===== config.mk =====
export PLATFORM = ihp-sg13g2
export DESIGN_NAME = alu_pipe
export DESIGN_NICKNAME = d
export VERILOG_FILES = /design/src/rtl/alu_pkg.sv /design/src/rtl/alu_core.sv /design/src/rtl/alu_pipe.sv
export SDC_FILE = /design/constraint.sdc
export NUM_CORES = 1
export LEC_CHECK = 0
export BUFFER_PORTS_ARGS = -buffer_cell sg13g2_buf_4
export CORE_MARGIN = 17
export CORE_UTILIZATION = 30
export CTS_BUF_LIST = sg13g2_buf_4 sg13g2_buf_8 sg13g2_buf_16
export CTS_CLUSTER_DIAMETER = 80
export CTS_CLUSTER_SIZE = 7
export DETAILED_ROUTE_END_ITERATION = 10
export GPL_TIMING_DRIVEN = 0
export PLACE_DENSITY = 0.44
export SYNTH_ARGS = -nofsm -noshare
export SYNTH_HDL_FRONTEND = slang
export SYNTH_SLANG_ARGS = --single-unit

===== constraint.sdc =====
create_clock -name clk -period 1.9 [get_ports clk]
set_input_delay 0.38 -clock clk [delete_from_list [all_inputs] [get_ports clk]]
set_output_delay 0.38 -clock clk [all_outputs]
set_load 0.01 [all_outputs]

===== src/rtl/alu_pkg.sv =====
// alu_pkg: opcode encoding and shared constants for the pipelined ALU.
// Imported by alu_core and alu_pipe.
package alu_pkg;

  typedef enum logic [3:0] {
    OP_SEL   = 4'd0,
    OP_INC   = 4'd1,
    OP_DEC   = 4'd2,
    OP_ADD   = 4'd3,
    OP_ADD_C = 4'd4,
    OP_SUB   = 4'd5,
    OP_SUB_B = 4'd6,
    OP_AND   = 4'd7,
    OP_OR    = 4'd8,
    OP_XOR   = 4'd9,
    OP_SHL   = 4'd10,
    OP_SHR   = 4'd11,
    OP_ROL   = 4'd12,
    OP_ROR   = 4'd13
  } opcode_e;

  // Opcodes at or above this value are illegal.
  localparam logic [3:0] OP_ILLEGAL_MIN = 4'd14;

endpackage


===== src/rtl/alu_core.sv =====
// alu_core: combinational ALU datapath (a, b, ctl, cf in; result, carry, err out).
// carry is also the next carry-flag value; illegal opcodes pass cf through.
module alu_core
  import alu_pkg::*;
#(
  parameter int WIDTH = 8
) (
  input  logic [WIDTH-1:0] a,
  input  logic [WIDTH-1:0] b,
  input  logic [3:0]       ctl,
  input  logic             cf,
  output logic [WIDTH-1:0] result,
  output logic             carry,
  output logic             err
);

  logic [WIDTH:0] ax;
  logic [WIDTH:0] bx;
  logic [WIDTH:0] cx;
  logic [WIDTH:0] one;
  logic [WIDTH:0] sum;

  assign ax  = {1'b0, a};
  assign bx  = {1'b0, b};
  assign cx  = {{WIDTH{1'b0}}, cf};
  assign one = {{WIDTH{1'b0}}, 1'b1};

  // Subtractions in WIDTH+1 bits leave the borrow in the top bit.
  always_comb begin
    sum    = '0;
    result = '0;
    carry  = 1'b0;
    err    = 1'b0;
    unique case (ctl)
      OP_SEL: begin
        result = b;
      end
      OP_INC: begin
        sum    = bx + one;
        result = sum[WIDTH-1:0];
        carry  = sum[WIDTH];
      end
      OP_DEC: begin
        sum    = bx - one;
        result = sum[WIDTH-1:0];
        carry  = sum[WIDTH];
      end
      OP_ADD: begin
        sum    = ax + bx;
        result = sum[WIDTH-1:0];
        carry  = sum[WIDTH];
      end
      OP_ADD_C: begin
        sum    = ax + bx + cx;
        result = sum[WIDTH-1:0];
        carry  = sum[WIDTH];
      end
      OP_SUB: begin
        sum    = ax - bx;
        result = sum[WIDTH-1:0];
        carry  = sum[WIDTH];
      end
      OP_SUB_B: begin
        sum    = ax - bx - cx;
        result = sum[WIDTH-1:0];
        carry  = sum[WIDTH];
      end
      OP_AND: begin
        result = a & b;
      end
      OP_OR: begin
        result = a | b;
      end
      OP_XOR: begin
        result = a ^ b;
      end
      OP_SHL: begin
        result = {a[WIDTH-2:0], 1'b0};
        carry  = a[WIDTH-1];
      end
      OP_SHR: begin
        result = {1'b0, a[WIDTH-1:1]};
        carry  = a[0];
      end
      OP_ROL: begin
        result = {a[WIDTH-2:0], cf};
        carry  = a[WIDTH-1];
      end
      OP_ROR: begin
        result = {cf, a[WIDTH-1:1]};
        carry  = a[0];
      end
      default: begin
        // Illegal: zero result, flag preserved.
        result = '0;
        carry  = cf;
        err    = 1'b1;
      end
    endcase
  end

endmodule


===== src/rtl/alu_pipe.sv =====
// alu_pipe: two-stage valid/ready ALU pipeline with internal carry flag.
// Ports: clk, reset (async low), in_valid/in_ready/a/b/ctl, out_valid/out_ready/alu/carry/zero/err.
module alu_pipe
  import alu_pkg::*;
#(
  parameter int WIDTH = 8
) (
  input  logic             clk,
  input  logic             reset,
  input  logic             in_valid,
  output logic             in_ready,
  input  logic [WIDTH-1:0] a,
  input  logic [WIDTH-1:0] b,
  input  logic [3:0]       ctl,
  output logic             out_valid,
  input  logic             out_ready,
  output logic [WIDTH-1:0] alu,
  output logic             carry,
  output logic             zero,
  output logic             err
);

  logic             s1_valid;
  logic [WIDTH-1:0] s1_a;
  logic [WIDTH-1:0] s1_b;
  logic [3:0]       s1_ctl;

  logic             s2_valid;
  logic [WIDTH-1:0] alu_q;
  logic             carry_q;
  logic             zero_q;
  logic             err_q;
  logic             cf_q;

  logic             s2_free;
  logic [WIDTH-1:0] core_res;
  logic             core_carry;
  logic             core_err;

  assign s2_free  = !s2_valid || out_ready;
  assign in_ready = !s1_valid || s2_free;

  alu_core #(
    .WIDTH (WIDTH)
  ) u_core (
    .a      (s1_a),
    .b      (s1_b),
    .ctl    (s1_ctl),
    .cf     (cf_q),
    .result (core_res),
    .carry  (core_carry),
    .err    (core_err)
  );

  always_ff @(posedge clk or negedge reset) begin
    if (!reset) begin
      s1_valid <= 1'b0;
    end else if (in_ready) begin
      s1_valid <= in_valid;
    end
  end

  // Operand registers carry no reset; s1_valid qualifies them.
  always_ff @(posedge clk) begin
    if (in_valid && in_ready) begin
      s1_a   <= a;
      s1_b   <= b;
      s1_ctl <= ctl;
    end
  end

  // cf moves with the op entering S2, so the next op in S1 sees it.
  always_ff @(posedge clk or negedge reset) begin
    if (!reset) begin
      s2_valid <= 1'b0;
      alu_q    <= '0;
      carry_q  <= 1'b0;
      zero_q   <= 1'b0;
      err_q    <= 1'b0;
      cf_q     <= 1'b0;
    end else if (s2_free) begin
      s2_valid <= s1_valid;
      if (s1_valid) begin
        alu_q   <= core_res;
        carry_q <= core_carry;
        zero_q  <= (core_res == '0);
        err_q   <= core_err;
        cf_q    <= core_carry;
      end
    end
  end

  assign out_valid = s2_valid;
  assign alu       = alu_q;
  assign carry     = carry_q;
  assign zero      = zero_q;
  assign err       = err_q;

endmodule


==> out/results.txt, run 1 <==
failing checks = setup timing
DRT Pass-1 Iters = 5
n_taps = 0
register area share after synthesis = 25.5%
FF+latch count, synth = 33
Synth cell types = 34
yosys warns = 1
critical path endpoint category = flop
VDD IR max = 0.00411 V
post-layout minimum cycle time = 2.02 ns
Port-buffer cells = 36
Mapped Area = 6350 sq um
initial DRC count = 287
Critical Path RT = 1.94 ns
final worst path period share = 106%
TNS Setup = -0.243 ns
CTS root buf = buf_8
final worst setup slack = -0.122 ns
P per Cell Area = 432 nW/um^2
Clock Skews = 0.00657 ns
status = finished with violations
final setup violation count = 5
clk slew on worst S/H paths = 0.03 ns
# fillers = 1341
CTS Hold Bufs = 0
Layout Area Growth over Synthesis = 29.9%
Synth Instances = 486
Max Clk Rate = 0.495 GHz
CP Max Fanout = 6
Crit Path Class = flop to flop
Total GRT Usage = 8.16%
Post-DP Area = 7260 sq um
max-slew violations = 0
IO Count = 37
Via density = 6.40
H-tree depth = 3
Hold Vio Cnt, Final = 0
DR DRC count = 0
Design Area, Final = 8240 sq um
antenna-violating nets left = 0
Die W = 179 um
global-route wire length before repair = 28800 um
Rows = 37
Least-Margin Pin Slew = 0.376 ns
dominant synthesized flop cell = dfrbpq_1
Die ar. = 32200 sq um
HPWL Detailed = 14900 um
share of layout cells above drive strength 1 = 19.5%
register area = 1630 sq um
Slew HR = 85.0%
initial core utilization = 31.3%
Die Y = 179 um
Hold Path Class = flop to flop
CTS tree = done
number of global-route vias before repair = 4093
area taken by multi-input logic gates = 4310 sq um
drt total wl = 19300 um
Post-Syn Area per Cell = 13.1 sq um
Clock Sink Count = 33
fin nets = 661
via count = 4110
worst-skew pair later-pin latency = 0.18 ns
Longest Clk Path Bufs = 2
core region area = 20300 sq um
grt ovf = 0
max-fanout violation count = 0
largest net degree at the start of global routing = 9
Critical Path Source Type = flop
RSZ-0062 raised after global routing = true
GP Congestion = 0.457
initial antenna violation count = 0
ant diodes = 0
routed len/inst = 30.0 um
Max-cap violations = 0
LEAKAGE = 792 nW
Worst Path Arrival = 2.07 ns
cts bufs inserted = 9
## report_power, final
part	internal (mW)	total, mW	switching [mW]
Combinational	0.828	1.77	0.941
Clock	0.359	0.604	0.244
Sequential	1.13	1.19	0.0581
## cell usage after synthesis (all sizes together) (18+ instances only)
cell type	n	area, sq um
mux2	34	617
nand2	44	319
nor2	39	290
nor3	18	163
inv	18	98.0
xnor2	25	363
buf	46	425
a221oi	23	334
a22oi	18	195
nand3	21	191
a21oi	30	272
dfrbpq	33	1620
o21ai	45	408
## timing repair
item | in CTS | in global routing
setup endpoints to repair | 7 | 7
pin swaps | 28 | 26
resized for setup | 57 | 29
setup buffers | 42 | 15
endpoints found under the hold margin | 0 | 0
## area by class of cell
class / instances / share of cell area, %
clock inverters: 7 / 0.462
plain buffers: 39 / 4.45
multi-input cells: 388 / 52.3
tie cells: 20 / 1.76
clock buffers: 9 / 2.58
repair buffers: 128 / 17.5
flip-flops and latches: 33 / 19.7
inverters: 18 / 1.25
## layout by cell type (no fill, tap or decap), drive strengths merged, types with 6 or more instances in the layout
cell	count
buf	176
o21ai	45
nand2	44
nor2	39
mux2	34
dfrbpq	33
a21oi	30
xnor2	25
inv	25
a221oi	23
nand3	21
tiehi	20
a22oi	18
nor3	18
nand2b	16
a21o	13
xor2	9
and2	9
nor2b	8
or2	7
nand3b	6
nand4	6
## worst paths after layout
path                               end  slack (ns)    start  cells past startpoint
worst min register to register  alu[6]        0.28   alu[6]                      2
worst max-delay path              zero       -0.12  s1_b[1]                     14
min in group asynchronous       alu[7]        0.56    reset                      2
worst max register to register    zero       -0.12  s1_b[1]                     14
max in group asynchronous       alu[4]        1.25    reset                      2
worst min-delay path            alu[6]        0.28   alu[6]                      2
## per-layer routing
layer	up-vias	wire length [um]	global-route usage (%)
Metal4	9	1040	0.140
Metal1	2041	-	-
Metal2	1904	8910	19.2
Metal5	-	30	0
Metal3	156	9300	13.9
## flip-flops by register name, indices dropped and copies added, names as in the netlist
register,count
s1_valid,1
s1_b,8
out_valid,1
alu,8
s1_a,8
zero,1
s1_ctl,4
cf_q,1
err,1
## through the flow
step / std cells / power [mW] / setup WS (ns) / util, % / hold WS (ns)
after floorplan: 505 / 2.18 / 0.120 / - / 0.283
after global placement: 541 / 2.63 / -0.351 / 34.6 / 0.275
after detailed placement: 576 / 2.69 / -0.553 / 35.8 / 0.280
after CTS: 630 / 3.49 / -0.112 / 39.4 / 0.289
after global routing: 642 / 3.80 / -0.234 / 40.7 / 0.299
final: 642 / 3.56 / -0.122 / 40.7 / 0.282
## logic make-up after synthesis
kind of cell              Yosys count  synth area share (%)
and+or+nand+nor                   190                  26.4
buffers and inverters              64                  8.23
other                               1                 0.114
muxes                              35                  10.3
DFF                                33                  25.5
AOI/OAI and AO/OA                 129                  21.7
xor gates and xnor gates           34                  7.78
## worst max-delay path, stage by stage, from the launching register on
cell and delay [ns]:
dfrbpq_2 0.19, buf_8 0.08, buf_2 0.08, a22oi_1 0.08, o21ai_1 0.12, buf_1 0.10, a21o_1 0.11, a221oi_1 0.13
buf_2 0.14, or2_1 0.14, xnor2_1 0.09, a221oi_1 0.15, and4_1 0.23, nand4_1 0.14, o21ai_1 0.10
(Power assumes the default switching activity.)
==> run 2, diff against run 1 <==
ABC_AREA = 1   (was not set)
PLACE_DENSITY = 0.45   (was 0.44)
==> out/results.txt, run 2 <==
worst-skew pair later-pin latency = 0.24 ns (was 0.18 ns)
P per Cell Area = 416 nW/um^2 (was 432 nW/um^2)
RSZ-0062 raised after global routing = false (was true)
clk slew on worst S/H paths = 0.05 ns (was 0.03 ns)
main combinational cell family by area after synthesis = simple AND/OR/NAND/NOR gates (unchanged)
clock share of power = 13.8% (was 17.0%)
sequential power share = 43.9% (was 33.4%)
initial antenna violation count = 0 (unchanged)
VDD IR max = 0.00277 V (was 0.00411 V)
drt total wl = 13700 um (was 19300 um)
status = finished clean (was finished with violations)
P_sw = 951 uW (was 1.24 mW)
area taken by multi-input logic gates = 3390 sq um (was 4310 sq um)
final worst path period share = 91.9% (was 106%)
DR DRC count = 0 (unchanged)
most common cell after layout, fill and taps aside = nand2_1 (was buf_1)
via count = 3150 (was 4110)
Via density = 5.48 (was 6.40)
register area share after synthesis = 29.2% (was 25.5%)
Synth Instances = 482 (was 486)
antenna-violating nets left = 0 (unchanged)
Mapped Area = 5540 sq um (was 6350 sq um)
number of global-route vias before repair = 3258 (was 4093)
Clock Skews = 0.00710 ns (was 0.00657 ns)
Layout Cells excl Fill = 575 (was 642)
CTS Hold Bufs = 0 (unchanged)
fin nets = 594 (was 661)
CP dominant cell by count = nand2_2
Synth area leaders = dfrbpq_1 (29%), nand2_1 (13%), nor2_1 (10%), a21oi_1 (6.7%), inv_1 (5.7%) (was dfrbpq_1 (25%), mux2_1 (9.7%), o21ai_1 (6.4%), xnor2_1 (5.7%), a221oi_1 (5.3%))
H-tree depth = 3 (unchanged)
Layout Utilization = 37.1% (was 40.7%)
commonest non-fill, non-tap cells in the layout = nand2_1 (87), nor2_1 (70), inv_1 (59) (was buf_1 (85), buf_4 (46), o21ai_1 (45))
most frequent cells after synthesis = nand2_1 (96), nor2_1 (80), inv_1 (58), a21oi_1 (41), dfrbpq_1 (33) (was o21ai_1 (45), nand2_1 (44), nor2_1 (37), buf_1 (35), mux2_1 (34))
Crit Path Class = flop to flop (unchanged)
CP Buf/Inv Count = 2 (was 4)
Synth cell types = 33 (was 34)
P_int = 1.82 mW (was 2.32 mW)
Longest Clk Path Bufs = 2 (unchanged)
CP Max Fanout = 8 (was 6)
cell taking the most area after synthesis = dfrbpq_1 (unchanged)
final setup violation count = 0 (was 5)
switching share of power = 34.3% (was 34.9%)
global-route wire length before repair = 21200 um (was 28800 um)
crit path max-delay cell type = dfrbpq_2 (was and4_1)
core region area = 17900 sq um (was 20300 sq um)
critical path endpoint category = flop (unchanged)
max incr delay on CP = 0.21 ns (was 0.23 ns)
wl on Metal2 = 7100 um (was 8910 um)
xor-xnor portion of the synthesized cell area = 3.41% (was 7.78%)
IO Count = 37 (unchanged)
Clock Sink Count = 33 (unchanged)
Compound-Gate Fraction of Synth Area = 13.4% (was 21.7%)
Rows = 35 (was 37)
Worst Path Arrival = 1.87 ns (was 2.07 ns)
Slew HR = 84.8% (was 85.0%)
FF+latch count, synth = 33 (unchanged)
Hold Path Class = flop to flop (unchanged)
Post-Syn Area per Cell = 11.5 sq um (was 13.1 sq um)
Comb power frac = 42.4% (was 49.7%)
Critical Path RT = 2.02 ns (was 1.94 ns)
grt ovf = 0 (unchanged)
Critical Path Source Type = flop (unchanged)
Die W = 170 um (was 179 um)
Layout Area Growth over Synthesis = 20.1% (was 29.9%)
initial DRC count = 169 (was 287)
LEAKAGE = 721 nW (was 792 nW)
HPWL Detailed = 11200 um (was 14900 um)
# fillers = 1246 (was 1341)
yosys warns = 1 (unchanged)
CTS tree = done (unchanged)
dominant synthesized flop cell = dfrbpq_1 (unchanged)
worst setup path startpoint = s1_b[1] (unchanged)
Max-cap violations = 0 (unchanged)
Metal3 wire length = 6340 um (was 9300 um)
Yosys top cell area share = 29.2% (was 25.5%)
most frequent cell after synthesis = nand2_1 (was o21ai_1)
Hold Vio Cnt, Final = 0 (unchanged)
post-layout minimum cycle time = 1.75 ns (was 2.02 ns)
mux contribution to synthesized area = 2.29% (was 10.3%)
largest net degree at the start of global routing = 9 (unchanged)
register area = 1620 sq um (was 1630 sq um)
initial core utilization = 30.9% (was 31.3%)
max-slew violations = 0 (unchanged)
hold_sp = alu[4] (was alu[6])
cts bufs inserted = 9 (unchanged)
Max Clk Rate = 0.573 GHz (was 0.495 GHz)
routed len/inst = 23.8 um (was 30.0 um)
n_taps = 0 (unchanged)
RR Startpoint = s1_b[1] (unchanged)
Die Y = 170 um (was 179 um)
CTS root buf = buf_4 (was buf_8)
DRT Pass-1 Iters = 4 (was 5)
max-fanout violation count = 0 (unchanged)
Die ar. = 28900 sq um (was 32200 sq um)
post-synthesis simple-gate area fraction = 40.3% (was 26.4%)
share of layout cells above drive strength 1 = 21.9% (was 19.5%)
wire length on Metal4 = 219 um (was 1040 um)
Least-Margin Pin Slew = 0.382 ns (was 0.376 ns)
Port-buffer cells = 36 (unchanged)
ant diodes = 0 (unchanged)
crit-path leading delay family = simple AND/OR/NAND/NOR gates (was compound AO/OA/AOI/OAI gates)
GP Congestion = 0.465 (was 0.457)
placed cells = 545 (was 576)
Total GRT Usage = 6.68% (was 8.16%)
cells along the critical path = buf_16 -> xor2_1 -> nand2_2 -> nand2_2 -> xor2_1 -> inv_1 -> nor2_2 -> nor2b_2 -> and2_2 -> nand2_2 -> a21oi_2 -> nand2_2 -> nand2_2 -> nand3_1 -> nor2b_2 -> nand2_2 -> nand2_2 (was buf_8 -> buf_2 -> a22oi_1 -> o21ai_1 -> buf_1 -> a21o_1 -> a221oi_1 -> buf_2 -> or2_1 -> xnor2_1 -> a221oi_1 -> and4_1 -> nand4_1 -> o21ai_1)
[run 2: cell type report]
type / instances / share of cell area, %
Sequential cell: 33 / 24.3
Clock buffer: 9 / 1.96
Clock inverter: 7 / 0.573
Buffer: 15 / 3.22
Multi-Input combinational cell: 366 / 51.0
Timing Repair Buffer: 59 / 11.0
Inverter: 66 / 5.78
Tie cell: 20 / 2.18
[run 2: per-stage QoR]
step / cell area (sq um) / hold WS, ns / power (mW) / setup slack [ns] / TNS, ns
6_report: 6650 / 0.292 / 2.77 / 0.154 / 0
5_1_grt: 6650 / 0.277 / 2.98 / 0.00886 / 0
4_1_cts: 6430 / 0.297 / 2.74 / 0.0181 / 0
3_5_place_dp: 6260 / 0.285 / 2.34 / -0.112 / -0.308
3_3_place_gp: 6200 / 0.279 / 2.32 / -0.0466 / -0.0466
2_1_floorplan: 5680 / 0.275 / 1.96 / 0.352 / 0
[run 2: routing by layer]
layer   part of all wire (%)  track usage (%)  vias to the layer above
Metal2                    52             16.1                     1384
Metal3                    46             11.2                       29
Metal4                   1.6                0                        0
Metal5                     0                0                        -
Metal1                     -                -                     1737
[run 2: cells by family (layout without fill, tap and decap cells)]
family / Yosys count / after routing
AO/OA/AOI/OAI: 75 / 75
multiplexers: 7 / 7
buffers and inverters: 82 / 156
other: 1 / 20
flip-flops: 33 / 33
AND/OR/NAND/NOR: 271 / 271
XOR/XNOR: 13 / 13
[run 2: worst paths after layout]
path / to / slack [ns] / depth (start not counted)
max in group asynchronous: alu[5] / 1.29 / 2
min in group asynchronous: cf_q / 0.50 / 2
worst min-delay path: alu[4] / 0.29 / 2
worst min register to register: alu[4] / 0.29 / 2
worst max register to register: zero / 0.15 / 17
worst max-delay path: zero / 0.15 / 17
[run 2: repair_timing]
action,4_1_cts,5_1_grt
endpoints found under the hold margin,0,0
setup buffers,0,15
endpoints found under the setup margin,4,4
gates resized for setup,2,35
pin swaps,2,19
[run 2: power groups by stage]
stage / combinational (mW) / clock [mW] / sequential (mW)
after floorplan: 0.740 / 0 / 1.22
after global placement: 1.10 / 0 / 1.22
after detailed placement: 1.12 / 0 / 1.23
after CTS: 1.12 / 0.401 / 1.22
after global routing: 1.31 / 0.436 / 1.23
final: 1.17 / 0.381 / 1.22
[run 2: worst register-to-register path: cells and delay by family (launching register included)]
kind	cells	stage delay (ns)
simple gates	12	0.92
xor+xnor	2	0.26
flops	1	0.21
buf+inv	2	0.16
compound gates	1	0.08
==> run 3, diff against run 2 <==
CELL_PAD_IN_SITES_DETAIL_PLACEMENT = 1   (was not set)
CELL_PAD_IN_SITES_GLOBAL_PLACEMENT = 2   (was not set)
PLACE_DENSITY = 0.67   (was 0.45)
clock period = 2 ns   (was 1.9 ns; I/O delays follow)
==> out/results.txt, run 3 (synthesis gave the netlist of run 2 again) <==
status = finished clean (unchanged)
Critical Path Source Type = flop (unchanged)
Rows = 35 (unchanged)
post-layout minimum cycle time = 1.80 ns (was 1.75 ns)
Clock Sink Count = 33 (unchanged)
Slew HR = 83.4% (was 84.8%)
max-fanout violation count = 0 (unchanged)
P per Cell Area = 398 nW/um^2 (was 416 nW/um^2)
initial DRC count = 121 (was 169)
placed cells = 545 (unchanged)
clk slew on worst S/H paths = 0.05 ns (about the same)
Critical Path RT = 2.12 ns (was 2.02 ns)
Via density = 5.51 (was 5.48)
largest net degree at the start of global routing = 9 (unchanged)
Total GRT Usage = 7.36% (was 6.68%)
H-tree depth = 3 (unchanged)
share of layout cells above drive strength 1 = 20.0% (was 21.9%)
worst setup path startpoint = s1_b[1] (unchanged)
HPWL Detailed = 12500 um (was 11200 um)
fin nets = 598 (was 594)
Port-buffer cells = 36 (unchanged)
global-route wire length before repair = 23400 um (was 21200 um)
Hold Vio Cnt, Final = 0 (unchanged)
pre-CTS WS = -0.0858 ns (was -0.112 ns)
Layout Area Growth over Synthesis = 20.1% (unchanged)
core region area = 17900 sq um (unchanged)
Hold Path Class = flop to flop (unchanged)
RR Startpoint = s1_b[1] (unchanged)
initial antenna violation count = 0 (unchanged)
Die Y = 170 um (unchanged)
initial core utilization = 30.9% (unchanged)
routed len/inst = 25.6 um (was 23.8 um)
final setup violation count = 0 (unchanged)
grt ovf = 0 (unchanged)
VDD IR max = 0.00450 V (was 0.00277 V)
final worst setup slack = 0.201 ns (was 0.154 ns)
commonest non-fill, non-tap cells in the layout = nand2_1 (90), nor2_1 (72), inv_1 (63) (was nand2_1 (87), nor2_1 (70), inv_1 (59))
number of global-route vias before repair = 3482 (was 3258)
DR DRC count = 0 (unchanged)
CTS tree = done (unchanged)
hold_sp = alu[4] (unchanged)
Max-cap violations = 0 (unchanged)
antenna-violating nets left = 0 (unchanged)
Max Clk Rate = 0.556 GHz (was 0.573 GHz)
drt total wl = 14800 um (was 13700 um)
CP Max Fanout = 8 (unchanged)
CTS root buf = buf_4 (unchanged)
CTS Hold Bufs = 0 (unchanged)
TNS Setup = 0 ns (unchanged)
Die ar. = 28900 sq um (unchanged)
Longest Clk Path Bufs = 2 (unchanged)
most common cell after layout, fill and taps aside = nand2_1 (unchanged)
LEAKAGE = 679 nW (was 721 nW)
GP Congestion = 0.466 (was 0.465)
via count = 3193 (was 3150)
DRT Pass-1 Iters = 4 (unchanged)
Crit Path Class = flop to flop (unchanged)
worst-skew pair later-pin latency = 0.23 ns (was 0.24 ns)
max-slew violations = 0 (unchanged)
Worst Path Arrival = 1.92 ns (was 1.87 ns)
Die W = 170 um (unchanged)
Layout Cells excl Fill = 579 (was 575)
cts bufs inserted = 9 (unchanged)
ant diodes = 0 (unchanged)
IO Count = 37 (unchanged)
critical path endpoint category = flop (unchanged)
final worst path period share = 90.0% (was 91.9%)
Least-Margin Pin Slew = 0.415 ns (was 0.382 ns)
n_taps = 0 (unchanged)
Clock Skews = 0.00722 ns (was 0.00710 ns)
[run 3: cell types whose count changed in the layout (fill, tap and decap cells not counted), moves of 2 or more]
cell     previous run  this run
inv_1              59        63
nor2_1             70        72
nand2_2            23        20
nand2_1            87        90
inv_2              14        10
buf_2               3         5
nor2_2             20        18
buf_1              28        30
[run 3: final timing paths]
| check | end | slack (ns) | cells after the start |
|---|---|---|---|
| worst max-delay path | zero | 0.20 | 18 |
| worst min-delay path | alu[4] | 0.29 | 2 |
| worst max register to register | zero | 0.20 | 18 |
| worst min register to register | alu[4] | 0.29 | 2 |
| max in group asynchronous | alu[5] | 1.37 | 2 |
| min in group asynchronous | alu[6] | 0.51 | 2 |
[run 3: area by class of cell]
cell class                 count  area, sq um
fill                        1387        11300
multi-input combinational    366         3360
sequential                    33         1620
timing repair buffer          62          731
inverter                      66          377
buffer                        16          254
tie                           20          145
clock buffer                   9          131
clock inverter                 7         38.1
[run 3: critical path: stages, from the launching register on]
cell	delay, ns
dfrbpq_2	0.21
buf_16	0.07
buf_8	0.07
xor2_1	0.13
nand2_2	0.09
nand2_1	0.06
xor2_1	0.13
inv_1	0.08
nor2_2	0.06
nor2b_2	0.13
and2_2	0.14
nand2_2	0.07
a21oi_2	0.08
nand2_2	0.08
nand2_1	0.04
nand3_1	0.10
nor2b_2	0.07
nand2_2	0.05
nand2_2	0.03
[run 3: through the flow]
stage / cell area (sq um) / util [%] / total power, mW / hold slack (ns)
2_1_floorplan: 5680 / - / 1.86 / 0.275
3_3_place_gp: 6200 / 34.6 / 2.22 / 0.279
3_5_place_dp: 6260 / 34.9 / 2.25 / 0.282
4_1_cts: 6430 / 35.9 / 2.64 / 0.290
5_1_grt: 6650 / 37.1 / 2.87 / 0.311
6_report: 6650 / 37.1 / 2.65 / 0.290
[run 3: routing by layer]
metal   up-vias  wire (um)  track usage, %
Metal1     1744          -               -
Metal2     1414       7760            18.3
Metal5        -          0               0
Metal3       35       6830            11.9
Metal4        0        230               0
[run 3: repair_timing]
action | 4_1_cts | 5_1_grt
setup buffers | 0 | 18
endpoints found under the hold margin | 0 | 0
gates resized for setup | 1 | 22
setup endpoints to repair | 3 | 4
pin swaps | 0 | 15
[run 3: where the power goes]
group          total, mW  switching [mW]  internal [mW]
combinational       1.12           0.648          0.476
clock              0.372           0.195          0.176
sequential          1.15          0.0760           1.08
total               2.65           0.920           1.73
